**src/rtl/core_ctrl.sv**
```systemverilog
// rtl/core_ctrl.sv - attention-pass instruction sequencer driving the core inst word
module core_ctrl #(
    parameter int col   = 8,
    parameter int len   = 8,
    parameter int drain = 16
) (
    input  logic        clk,
    input  logic        reset,
    input  logic        start,
    input  logic        hold,
    output logic [31:0] inst,
    output logic        mem_req,
    output logic        mem_sel,
    output logic [3:0]  mem_addr,
    output logic        busy,
    output logic        done
);

    localparam logic [3:0] S_IDLE  = 4'd0;
    localparam logic [3:0] S_QWR   = 4'd1;
    localparam logic [3:0] S_KWR   = 4'd2;
    localparam logic [3:0] S_KLOAD = 4'd3;
    localparam logic [3:0] S_QEXE  = 4'd4;
    localparam logic [3:0] S_DRAIN = 4'd5;
    localparam logic [3:0] S_OFRD  = 4'd6;
    localparam logic [3:0] S_NORM  = 4'd7;
    localparam logic [3:0] S_DONE  = 4'd8;

    logic [3:0]  state;
    logic [15:0] cnt;
    logic [15:0] last_cnt;
    logic [3:0]  addr;
    logic [31:0] inst_raw;
    logic        req_raw;
    logic        sel_raw;

    assign addr = cnt[3:0];

    // KLOAD and QEXE carry one extra tail cycle for the SRAM read latency
    always_comb begin
        last_cnt = 16'd0;
        case (state)
            S_QWR:   last_cnt = 16'(len - 1);
            S_KWR:   last_cnt = 16'(col - 1);
            S_KLOAD: last_cnt = 16'(col);
            S_QEXE:  last_cnt = 16'(len);
            S_DRAIN: last_cnt = 16'(drain - 1);
            S_OFRD:  last_cnt = 16'(len - 1);
            S_NORM:  last_cnt = 16'(len - 1);
            default: last_cnt = 16'd0;
        endcase
    end

    always_ff @(posedge clk or posedge reset) begin
        if (reset) begin
            state <= S_IDLE;
            cnt   <= 16'd0;
        end else if (!hold) begin
            case (state)
                S_IDLE: begin
                    cnt <= 16'd0;
                    if (start)
                        state <= S_QWR;
                end
                S_QWR, S_KWR, S_KLOAD, S_QEXE, S_DRAIN, S_OFRD, S_NORM: begin
                    if (cnt == last_cnt) begin
                        cnt   <= 16'd0;
                        state <= state + 4'd1;
                    end else begin
                        cnt <= cnt + 16'd1;
                    end
                end
                default: begin
                    state <= S_IDLE;
                    cnt   <= 16'd0;
                end
            endcase
        end
    end

    always_comb begin
        inst_raw = 32'd0;
        req_raw  = 1'b0;
        sel_raw  = 1'b0;
        case (state)
            S_QWR: begin
                inst_raw[4]     = 1'b1;
                inst_raw[15:12] = addr;
                req_raw         = 1'b1;
            end
            S_KWR: begin
                inst_raw[2]     = 1'b1;
                inst_raw[15:12] = addr;
                req_raw         = 1'b1;
                sel_raw         = 1'b1;
            end
            S_KLOAD: begin
                inst_raw[6] = 1'b1;
                if (cnt < 16'(col)) begin
                    inst_raw[3]     = 1'b1;
                    inst_raw[15:12] = addr;
                end
            end
            S_QEXE: begin
                inst_raw[7] = 1'b1;
                if (cnt < 16'(len)) begin
                    inst_raw[5]     = 1'b1;
                    inst_raw[15:12] = addr;
                end
            end
            S_OFRD: begin
                inst_raw[16]   = 1'b1;
                inst_raw[0]    = 1'b1;
                inst_raw[18]   = 1'b1;
                inst_raw[11:8] = addr;
            end
            S_NORM: begin
                inst_raw[19]   = 1'b1;
                inst_raw[20]   = 1'b1;
                inst_raw[11:8] = addr;
            end
            default: begin
                inst_raw = 32'd0;
            end
        endcase
    end

    // hold bubbles every instruction output but leaves busy visible
    assign inst     = hold ? 32'd0 : inst_raw;
    assign mem_req  = req_raw & ~hold;
    assign mem_sel  = sel_raw & ~hold;
    assign mem_addr = mem_req ? inst[15:12] : 4'd0;
    assign busy     = (state != S_IDLE);
    assign done     = (state == S_DONE) & ~hold;

endmodule

```
**config.mk**
```make
export PLATFORM = asap7
export DESIGN_NAME = core_ctrl
export DESIGN_NICKNAME = d
export VERILOG_FILES = /design/src/rtl/core_ctrl.sv
export SDC_FILE = /design/constraint.sdc
export NUM_CORES = 1
export LEC_CHECK = 0
export BUFFER_PORTS_ARGS = -buffer_cell BUFx2_ASAP7_75t_R
export CAP_MARGIN = 20
export CORE_UTILIZATION = 54
export CORNER = BC
export DETAILED_ROUTE_END_ITERATION = 10
export HOLD_SLACK_MARGIN = 12.0
export PLACE_DENSITY_LB_ADDON = 0.12
export SYNTH_ARGS = -nofsm -noshare
export SYNTH_HDL_FRONTEND = slang
export SYNTH_SLANG_ARGS = --single-unit
export TNS_END_PERCENT = 10
```
**constraint.sdc**
```tcl
# times in ps, capacitances in fF
create_clock -name clk -period 280 [get_ports clk]
set_input_delay 28 -clock clk [delete_from_list [all_inputs] [get_ports clk]]
set_output_delay 28 -clock clk [all_outputs]
set_load 2 [all_outputs]
```
# --- Yosys cells after proc, flatten, opt, wreduce, memory -nomap -nowiden ---
# Index checks and enable logic that the tools add are counted.
totals:
  word_cells: 49
  output_inout_bits: 40
  reg_bits: 20
  inputBits: 4
classes:
  muxes: 21
  bitwise: 4
  n_reduce_logical: 8
  addsub: 2
  order_cmp: 1
  eq_ne: 11
ops:
  columns: ["op", "n"]
  rows:
  - ["2-to-1 mux 16 bit", 2]
  - ["2-to-1 mux 21 bit", 1]
  - ["2-to-1 mux 4 bit", 5]
  - ["adder 16 x 1 -> 16 bit, second input constant", 1]
  - ["equality test 16 bit", 1]
  - ["equality test 4 x 3 -> 1 bit, second input constant", 4]
  - ["less-than comparator 16 x 4 -> 1 bit, second input constant", 1]
  - ["one-hot mux 4 bit (2 select lines)", 2]
  - ["one-hot mux 4 bit (3 select lines)", 1]
  - ["2-to-1 mux 1 bit", 9]
  - ["equality test 4 x 2 -> 1 bit, second input constant", 2]
  - ["OR reduction 7 bit", 1]
  - ["OR reduction 2 bit", 3]
  - ["adder 4 x 1 -> 4 bit, second input constant", 1]
  - ["equality test 4 x 1 -> 1 bit, second input constant", 1]
  - ["equality test 4 bit, second input constant", 1]
  - ["logical NOT 4 bit", 1]
  - ["!= test 2 bit, second input constant", 2]
  - ["nonzero test 4 bit", 1]
  - ["OR reduction 4 bit", 1]
  - ["AND 1 bit", 3]
  - ["AND reduction 3 bit", 1]
  - ["2-to-1 mux 2 bit", 1]
  - ["NOT 1 bit", 1]

# --- Logic depth before layout (Yosys ltp) ---
# Gate-level depths: netlist (run 1).
logic_depth:
  ltp_word: 6
  mapped_depth: 8

# --- Least setup slack after synthesis (run 1) ---
# No wires, ideal clock.
synth_timing:
  kind: "register -> register"
  from: "register cnt[3]"
  to: "register cnt[15]"
  path_stages_with_launch: 7
  setup_slack_ps: 26.1
  t_arrival_ps: 239.3
  path_buffers: 0
  period_less_slack_ps: 253.9
  path_cell_list: "DFFASRHQNx1 -> OR5x1 -> OR4x1 -> OR4x1 -> OR3x1 -> XOR2x2 -> AND2x4"
synth_between:
  elab_chain_cells: 3
  word_cells_on_any_way: 4
synth_lines:
  columns: ["element", "line_no", "text"]
  rows:
  - ["from (decl)", "30", "logic [15:0] cnt;"]
  - ["from (signal assigned)", "70", "cnt <= cnt + 16'd1;"]
  - ["adder 16 x 1 -> 16 bit / equality test 16 bit (equally long branches)", "70, 66", null]
  - ["2-to-1 mux 16 bit (*)", "66", "if (cnt == last_cnt) begin"]
  - ["2-to-1 mux 16 bit (*)", "59", "case (state)"]
# Every way passes the cells marked *; elsewhere a longest branch is shown, timed or not.
# A chain may end at the register's enable or synchronous reset.

# --- Worst setup path in the final report (run 1) ---
# Same ends and word-level chain as after synthesis.

==> results of run 1 <==
## logic make-up (layout without fill, tap and decap cells)
group | count (synthesis) | count (layout)
compound gates | 23 | 23
xor+xnor | 5 | 5
buf+inv | 42 | 55
flops | 20 | 20
other cells | 2 | 33
simple gates | 90 | 90
## stage by stage
| step | power [uW] | hold slack (ps) | cell area, um2 |
|---|---|---|---|
| 5_1_grt | 412 | 20.5 | 26.1 |
| 4_1_cts | 398 | 19.5 | 26.1 |
| 3_3_place_gp | 335 | 45.2 | 25.7 |
| 2_1_floorplan | 323 | 41.0 | 23.8 |
| 3_5_place_dp | 337 | 46.3 | 25.7 |
| 6_report | 398 | 19.1 | 26.1 |
## cells in the mapped netlist, drive strengths merged
cell type | count | area (um2)
TIEHI | 1 | 0.0437
AND4 | 6 | 0.612
OA211 | 2 | 0.233
NAND3 | 1 | 0.160
OR3 | 7 | 0.612
OA22 | 1 | 0.146
AO21 | 7 | 0.612
AND2 | 14 | 1.28
AND3 | 26 | 2.27
NOR3 | 1 | 0.160
DFFASRHQN | 20 | 7.58
OAI22 | 1 | 0.146
INV | 12 | 0.525
BUF | 30 | 2.36
OA31 | 2 | 0.437
OR4 | 6 | 0.612
OA21 | 3 | 0.306
TIELO | 1 | 0.0437
OR5 | 2 | 0.233
NAND2 | 11 | 0.962
OAI21 | 5 | 0.583
XOR2 | 4 | 0.642
OR2 | 5 | 0.437
XNOR2 | 1 | 0.160
NOR2 | 11 | 0.962
AO32 | 1 | 0.117
AO221 | 1 | 0.146
## placed cells by master (no fill, tap or decap)
cell,count
AND2x2,13
AND2x4,1
AND3x1,26
AND4x1,6
AO21x1,7
AO221x1,1
AO32x1,1
BUFx2,33
BUFx3,9
BUFx8,1
DFFASRHQNx1,20
INVx1,12
NAND2x1,11
NAND3x1,1
NOR2x1,11
NOR3x1,1
OA211x2,2
OA21x2,3
OA22x2,1
OA31x2,2
OAI21x1,5
OAI22x1,1
OR2x2,5
OR3x1,7
OR4x1,6
OR5x1,2
TIEHIx1,20
TIELOx1,13
XNOR2x2,1
XOR2x2,4
## flip-flops by register name (all words and copies together), names as in the netlist
signal	cells
cnt	16
state	4
## path summary, 6_finish.rpt
kind | from | end | slack [ps]
setup / recovery | cnt[3] | cnt[15] | 31
hold / removal | reset | cnt[2] | 19
setup reg to reg | cnt[3] | cnt[15] | 31
hold reg to reg | state[2] | state[2] | 47
max in group asynchronous | reset | state[2] | 240
min in group clk | start | state[0] | 26
## layout make-up
cell class | count | area, um2 | share of cell area (%)
well taps | 46 | 1.34 | 5.14
clock buffers | 4 | 0.394 | 1.51
repair buffers | 39 | 2.97 | 11.4
tie cells | 33 | 1.44 | 5.53
inverters | 12 | 0.525 | 2.01
flip-flops and latches | 20 | 7.58 | 29.1
multi-input cells | 118 | 11.8 | 45.4
## metal layers
metal	track usage, %	routed length [um]	part of all wire (%)
M3	17.7	226	51
M6	0	0	0
M2	14.9	144	33
M4	2.52	54	12
M7	0	0	0
M5	2.33	13	3.0
## power by group
part | switching, uW | internal [uW]
Clock | 31.4 | 30.6
Sequential | 26.7 | 124
Combinational | 93.2 | 92.0
==> results.md, run 1 <==
- Inserted Diodes: 0
- WS Path Type: register to register
- CTS root buffer: BUFx2
- Placed insts: roughly 270
- Final-layout fill cell count: between 200 and 250
- Vias in the first global route: 1591
- RSZ-0062 raised after global routing: false
- Final core occ: around 66%
- Final Cycle Share: roughly nine tenths
- Port Buf Inserts: 30
- Crit path buf inv count: 0
- Post-layout min period: around 250 ps
- CP endpoint kind: register
- Finish-stage setup viols: 0
- Drt total wl: around 440 um
- Worst-Margin Slew: approximately 120 ps
- Starting Density: a little under three fifths
- Status: finished, final reports clean
- Maxcap violations: 0
- GRT overflow: 0
- Initial DRC count: 32
- Yosys warns: 1
- Longest Clk Path Bufs: 2
- Io pins: 44
- Pwr Density: approximately 15000 nW/um2
- Worst hold path type: primary input to async pin
- Most used cell, CP: OR4x1
- Mapped Area: 22.4 um2
- GRT Total Usage: under 10%
- WL/cell: around 1.6 um
- Final cell count without fillers: about 270
- Syn Inst Count: between 150 and 200
- First-pass iteration count of the detailed router: 2
- Setup slack after layout: 31.4 ps
- CTS tree: built
- DP Wirelength: 354 um
- Compound-cell area share of the yosys netlist: about an eighth
- Final Skew: 2.46 ps
- Total Nets Final: 231
- Largest family of logic cells by synthesized area: simple AND/OR/NAND/NOR gates
- VDD IR max: 3.84 mV
- Critical path arrival: roughly 270 ps
- CP cell instances: OR5x1 > OR4x1 > OR4x1 > OR3x1 > XOR2x2 > AND2x4
- CP Max Fanout: 6
- Worst Path Required: 304 ps
- CP top delay family: simple AND/OR/NAND/NOR gates
- Post-synthesis simple-gate area fraction: 37.1%
- Xor/xnor share of the synthesized area: 3.58%
- Max transition margin: between 60% and 70%
- Max incr delay on CP: 48 ps
- # H-tree levels: 1
- Die H: around 8.4 um
- Rows: 23
- Worst path depth: 6
- Endpoints failing hold: 0
- Sequential-to-total area share from yosys stat: between 30 and 40%
- Setup crit start kind: register
- # resized after CTS: 0
- R2R depth: 6
- Adder-Cell Fraction of Synth Area: 0%
- Core Region: approximately 40 um2
- Syn Area/Cell: 0.123 um2
- FMAX: ~4000 MHz
- Area Overhead vs Synth: 16.5%
- Die width: around 8.4 um
- First-pass GRT wire length: between 700 and 800 um
- Residual DRC: 0
- Slowest CP cell: OR5x1
- Die area: 71.2 um2
- Largest net degree at the start of global routing: 21
- Clock Latency Late Sink: 33 ps
- Leakage: ~0.014 uW
- Post-Place Worst Slack: approximately 34 ps
- Drt via density: approximately 6.2
- Via count: approximately 1700
- GPL Wtd Cong: 0.511
- Cell variety after synth: 30
- Postcts setup bufs: 0
- Sink Count: 20
- Final ANT Viol Nets: 0
- Hold_buf cts: 0
- Setup Total Neg Slack: 0 ps
- Clock transition at path regs: between 20 and 25 ps
- Total CTS buffers: 3
- Slew Viols, Final: 0
- Share of post-route cells with drive strength above 1: 33.2%
- Register bit total from synthesis: 20
(Power assumes the default switching activity.)
==> run 2, diff against run 1 <==
--- a/config.mk
+++ b/config.mk
@@ -5,12 +5,12 @@
 export SDC_FILE = /design/constraint.sdc
 export NUM_CORES = 1
 export LEC_CHECK = 0
-export BUFFER_PORTS_ARGS = -buffer_cell BUFx2_ASAP7_75t_R
+export BUFFER_PORTS_ARGS = -buffer_cell BUFx3_ASAP7_75t_R
 export CAP_MARGIN = 20
 export CORE_UTILIZATION = 54
 export CORNER = BC
 export DETAILED_ROUTE_END_ITERATION = 10
-export HOLD_SLACK_MARGIN = 12.0
+export HOLD_SLACK_MARGIN = 2.0
 export PLACE_DENSITY_LB_ADDON = 0.12
 export SYNTH_ARGS = -nofsm -noshare
 export SYNTH_HDL_FRONTEND = slang
==> run 2 against run 1 <==
  * Via count down 2.0%
  * Global-route usage down 0.17 points
  * Worst hold slack worse by 1.6 ps
  * Clock skew up 0.63 ps
  * Highest routed layer unchanged
  * Wire length down 3.4%
  * Combinational power about the same
  * Utilization up 1.3 points
  * Critical path depth unchanged
  * Non-clock buffer count up 1
  * Sequential power about the same
==> results.md, run 2 (synthesized netlist as in run 1, its figures left out) <==
- Final Skew: 3.10 ps (+0.635 ps)
- P_sw: 153 uW (+0.92%)
- CP Launch Point: cnt[4]
- GRT Total Usage: 7.58% (-0.17 points)
- Hold_ws: 17.5 ps (-1.56 ps)
- Postcts setup bufs: 0 (unchanged)
- VDD IR max: 4.97 mV (+29%)
- # resized after CTS: 0 (unchanged)
- Inserted Diodes: 0 (unchanged)
- CP endpoint kind: output pin
- Slowest CP cell: DFFASRHQNx1
- Largest net degree at the start of global routing: 21 (unchanged)
- Starting Density: 56.6% (unchanged)
- Final Cycle Share: 87.7% (-1.1 points)
- Port Buf Inserts: 30 (unchanged)
- Die H: 8.44 um (unchanged)
- GPL Wtd Cong: 0.501 (-2.0%)
- Drt via density: 6.03 (-2.4%)
- Post-layout min period: 245 ps (-3.11 ps)
- WL/cell: 1.55 um (-3.8%)
- CP cell instances: AND4x1 > AND3x1 > AND3x1 > OA21x2 > AND2x2 > BUFx3
- Commonest cells after routing, fill and taps aside: BUFx3 (40), AND3x1 (26), DFFASRHQNx1 (20), TIEHIx1 (20)
- Die area: 71.2 um2 (unchanged)
- Maxcap violations: 0 (unchanged)
- Clock Latency Late Sink: 35 ps (about the same)
- RSZ-0062 raised after global routing: false
- Setup slack after layout: 34.5 ps (+3.11 ps)
- Vias in the first global route: 1614 (+1.4%)
- Final core occ: 67.3% (+1.3 points)
- Initial DRC count: 31 (-3.1%)
- Finish-stage setup viols: 0 (unchanged)
- Sink Count: 20 (unchanged)
- Largest registers: cnt x16, state x4
- CP Max Fanout: 6 (unchanged)
- Pwr Density: 15100 nW/um2 (-0.85%)
- Biggest register: cnt
- Die width: 8.44 um (unchanged)
- R2R Setup Slk: 39 ps (+8 ps)
- Post-Place Worst Slack: 43.5 ps (+9.82 ps)
- Status: finished, final reports clean
- M3 wire length: 212 um (-6.2%)
- Longest Clk Path Bufs: 2 (unchanged)
- Rows: 23 (unchanged)
- Hold_buf cts: 0 (unchanged)
- Reg2reg start: state[0]
- Core Region: 39.6 um2 (unchanged)
- Total Nets Final: 232 (+0.43%)
- CTS tree: built
- Endpoints failing hold: 0 (unchanged)
- Io pins: 44 (unchanged)
- FMAX: 4070 MHz (+1.3%)
- Leakage: 0.0155 uW (+7.7%)
- Share of post-route cells with drive strength above 1: 33.5% (+0.29 points)
- Drt total wl: 424 um (-3.4%)
- R2R depth: 6 (unchanged)
- # H-tree levels: 1 (unchanged)
- Most common cell after layout, fill and taps aside: BUFx3
- Max incr delay on CP: 58 ps (+10 ps)
- Clock Power Share: 15.8% (+0.2 points)
- Max transition margin: 61.7% (-0.42 points)
- Worst hold path type: primary input to async pin
- Final ANT Viol Nets: 0 (unchanged)
- First-pass GRT wire length: 690 um (-3.0%)
- M2 wire length: 150 um (+4.2%)
- Max reg flops: 16 (unchanged)
- Area Overhead vs Synth: 18.9%
- Routed M4 length: 45 um (-17%)
- Critical path arrival: 217 ps (-55 ps)
- Internal: 250 uW (+1.3%)
- DP Wirelength: 344 um (-2.9%)
- GRT overflow: 0 (unchanged)
- Setup crit start kind: register
- Final cell count without fillers: 273 (+0.37%)
- Setup Total Neg Slack: 0 ps (unchanged)
- WS Path Type: register to output pin
- Crit path to: inst[14]
- Flop pwr share: 37.5% (-0.4 points)
- Total CTS buffers: 3 (unchanged)
- Final-layout fill cell count: 211 (-5.0%)
- RR Endpoint: cnt[13]
- Residual DRC: 0 (unchanged)
- Worst Path Required: 252 ps (-52 ps)
- CTS root buffer: BUFx2
- Slew Viols, Final: 0 (unchanged)
- Most used cell, CP: AND3x1
- Combinational share of power: 46.7% (+0.2 points)
- Placed insts: 269 (+0.37%)
- Worst-Margin Slew: 123 ps (+1.34 ps)
- Switching part of the total: 38.0% (-0.083 points)
- Clock transition at path regs: 26 ps (+2 ps)
- Via count: 1647 (-2.0%)
- First-pass iteration count of the detailed router: 2 (unchanged)
-- run 2: cell count changes in the layout (fill, tap and decap cells not counted) --
cell,change
BUFx2,-30
BUFx3,+31
-- run 2: routing by layer --
layer	part of all wire, %	up-vias	track usage, %
M1	-	656	-
M6	0	0	0
M7	0	-	0
M5	3.5	0	2.39
M2	35	888	15.2
M4	11	16	2.22
M3	50	87	16.9
-- run 2: cell type report --
type | instances | area [um2] | area share, %
tie | 33 | 1.44 | 5.42
inverter | 12 | 0.525 | 1.97
timing repair buffer | 40 | 3.50 | 13.1
clock buffer | 4 | 0.394 | 1.48
tap | 46 | 1.34 | 5.04
multi-input combinational | 118 | 11.8 | 44.5
sequential | 20 | 7.58 | 28.5
-- run 2: power groups by stage --
stage,combinational (uW),clock [uW],sequential [uW]
2_1_floorplan,172,0,152
3_5_place_dp,187,0,154
4_1_cts,187,65.1,151
6_report,188,63.6,151
3_3_place_gp,184,0,153
5_1_grt,196,68.1,153
-- run 2: how the worst min path moves through the flow --
stage / endpoint / startpoint / slack, ps
after floorplan: cnt[0] / reset / 41
after global placement: state[2] / state[2] / 46
after detailed placement: state[2] / state[2] / 46
after CTS: cnt[0] / reset / 19
after global routing: cnt[2] / reset / 19
final: cnt[0] / reset / 18
-- run 2: through the flow --
step                      total power, uW  cell area [um2]
after floorplan                       323             23.8
after global placement                337             26.2
after detailed placement              341             26.2
after CTS                             404             26.6
after global routing                  417             26.6
final                                 402             26.6
-- run 2: critical path, delay by kind of cell, from the launching register on --
| kind | cells | cell delay [ps] |
|---|---|---|
| and+or+nand+nor | 4 | 94 |
| DFF | 1 | 58 |
| AOI/OAI and AO/OA | 1 | 18 |
| buffers and inverters | 1 | 13 |
==> run 3, diff against run 2 <==
--- a/config.mk
+++ b/config.mk
@@ -12,6 +12,7 @@
 export DETAILED_ROUTE_END_ITERATION = 10
 export HOLD_SLACK_MARGIN = 2.0
 export PLACE_DENSITY_LB_ADDON = 0.12
+export SETUP_SLACK_MARGIN = 50.0
 export SYNTH_ARGS = -nofsm -noshare
 export SYNTH_HDL_FRONTEND = slang
 export SYNTH_SLANG_ARGS = --single-unit
==> run 3 against run 2 <==
  * Combinational power is 22% higher
  * Utilization is 4.5 points higher
  * Sequential share of layout area is 1.8 points lower
  * Setup slack better by 12 ps
  * Critical endpoint is now cnt[15]
  * Clock skew is 0.39 ps lower
  * Via count is 7.3% higher
  * Worst hold slack worse by 2.1 ps
  * Clock power is 18% lower
  * Largest power group unchanged
  * Sequential power is 5% lower
  * Clock-buffer cell count is 1 lower
  * Global-route usage is 0.51 points higher
==> results.md, run 3 (synthesized netlist as in run 1, its figures left out) <==
- Status: finished, final reports clean
- Biggest register: cnt
- # H-tree levels: 1 (unchanged)
- DP Wirelength: 338 um (-1.8%)
- Setup crit start kind: register
- Die width: 8.44 um (unchanged)
- WL/cell: 1.58 um (+1.8%)
- Largest net degree at the start of global routing: 21 (unchanged)
- GPL Wtd Cong: 0.504 (+0.60%)
- Maxcap violations: 0 (unchanged)
- Starting Density: 56.6% (unchanged)
- Total CTS buffers: 3 (unchanged)
- Area Overhead vs Synth: 26.8%
- Slowest CP cell: DFFASRHQNx1
- Hold_ws: 15.4 ps (-2.08 ps)
- Port Buf Inserts: 30 (unchanged)
- Share of post-route cells with drive strength above 1: 39.6% (+6.1 points)
- Worst Path Required: 306 ps (+54 ps)
- R2R depth: 6 (unchanged)
- Most used cell, CP: OR4x1
- RSZ-0062 raised after global routing: true
- Total Nets Final: 250 (+7.8%)
- Setup Total Neg Slack: 0 ps (unchanged)
- CP endpoint kind: register
- Pwr Density: 15000 nW/um2 (-1.1%)
- GRT overflow: 0 (unchanged)
- CP top delay family: simple AND/OR/NAND/NOR gates
- FMAX: 4290 MHz (+5.2%)
- Rows: 23 (unchanged)
- Io pins: 44 (unchanged)
- Leakage: 0.0177 uW (+14%)
- CTS root buffer: BUFx2
- RR Endpoint: cnt[15]
- Slew Viols, Final: 0 (unchanged)
- Max transition margin: 62.3% (+0.61 points)
- Max reg flops: 16 (unchanged)
- CP cell instances: OR5x1 > OR4x1 > OR4x1 > OR3x1 > XOR2x2 > AND2x4
- Max incr delay on CP: 49 ps (-9 ps)
- Most common cell after layout, fill and taps aside: BUFx3
- Worst path depth: 6 (unchanged)
- Critical path arrival: 259 ps (+41 ps)
- Final-layout fill cell count: 200 (-5.2%)
- Largest registers: cnt x16, state x4
- Crit path buf inv count: 0 (-1)
- Crit path to: cnt[15]
- R2R Setup Slk: 47 ps (+8 ps)
- Clock transition at path regs: 26 ps (about the same)
- Residual DRC: 0 (unchanged)
- Core Region: 39.6 um2 (unchanged)
- Commonest cells after routing, fill and taps aside: BUFx3 (56), AND3x1 (25), DFFASRHQNx1 (20), TIEHIx1 (20)
- Longest Clk Path Bufs: 2 (unchanged)
- Clock Latency Late Sink: 35 ps (about the same)
- First-pass iteration count of the detailed router: 2 (unchanged)
- CP Max Fanout: 5 (-1)
- VDD IR max: 4.73 mV (-4.8%)
- Final Cycle Share: 83.3% (-4.3 points)
- Final ANT Viol Nets: 0 (unchanged)
- WS Path Type: register to register
- Finish-stage setup viols: 0 (unchanged)
- First-pass GRT wire length: 735 um (+6.5%)
- Sink Count: 20 (unchanged)
- GRT Total Usage: 8.09% (+0.51 points)
- Inserted Diodes: 0 (unchanged)
- Drt via density: 6.08 (+0.71%)
- Final Skew: 2.70 ps (-0.394 ps)
- Hold_buf cts: 0 (unchanged)
- Post-layout min period: 233 ps (-12.1 ps)
- Reg2reg start: cnt[2]
- CP Launch Point: cnt[2]
- CTS tree: built
- Worst hold path type: primary input to async pin
- Via count: 1768 (+7.3%)
- Drt total wl: 460 um (+8.5%)
- Worst-Margin Slew: 121 ps (-1.95 ps)
- Pwr Total: 425 uW (+5.5%)
- Vias in the first global route: 1646 (+2.0%)
- Initial DRC count: 7 (-77%)
- Endpoints failing hold: 0 (unchanged)
- Die H: 8.44 um (unchanged)
- Die area: 71.2 um2 (unchanged)
==> run 3: layout make-up <==
class	count	area (um2)	share of cell area, %
Clock buffer	3	0.219	0.770
Inverter	12	0.525	1.85
Clock inverter	1	0.0729	0.257
Tap cell	46	1.34	4.72
Sequential cell	20	7.58	26.7
Timing Repair Buffer	58	5.19	18.3
Multi-Input combinational cell	118	12.0	42.4
Tie cell	33	1.44	5.08
==> run 3: routing by layer <==
metal  up-vias  GRT usage (%)  routed length [um]
M1         692              -                   -
M2         957           17.0                 162
M3         103           17.6                 235
M4          16           1.68                  45
M5           0           3.02                  16
M6           0              0                   0
M7           -              0                   0
==> run 3: worst register-to-register path, stage by stage, from the launching register on <==
cell and delay, ps:
DFFASRHQNx1 49, OR5x1 39, OR4x1 38, OR4x1 34, OR3x1 26, XOR2x2 26, AND2x4 13
==> run 3: power breakdown <==
group	internal (uW)	total (uW)	switching (uW)
logic	121	229	109
registers	124	143	19.5
clock network	16.6	52.0	35.3
==> run 3: how the worst min path moves through the flow <==
stage	startpoint	endpoint	slack [ps]	depth (start not counted)
final	reset	cnt[0]	15	2
after global routing	reset	cnt[0]	15	2
after CTS	reset	cnt[1]	17	2
after detailed placement	cnt[12]	cnt[12]	51	2
after global placement	cnt[12]	cnt[12]	50	2
after floorplan	reset	cnt[0]	41	1
==> run 3: per-stage QoR <==
| stage | worst slack [ps] | cells | instance area, um2 | utilization, % |
|---|---|---|---|---|
| 2_1_floorplan | 29.8 | 213 | 23.8 | - |
| 4_1_cts | 46.7 | 289 | 28.2 | 71.3 |
| 3_5_place_dp | 45.2 | 268 | 26.1 | 66.1 |
| 6_report | 46.6 | 291 | 28.4 | 71.8 |
| 5_1_grt | 40.0 | 291 | 28.4 | 71.8 |
| 3_3_place_gp | 48.9 | 268 | 26.1 | 66.1 |
==> run 3: what timing repair did <==
item	in CTS	in global routing
setup buffers	17	2
resized for setup	5	0
endpoints found under the setup margin	12	13
pin swaps	2	1
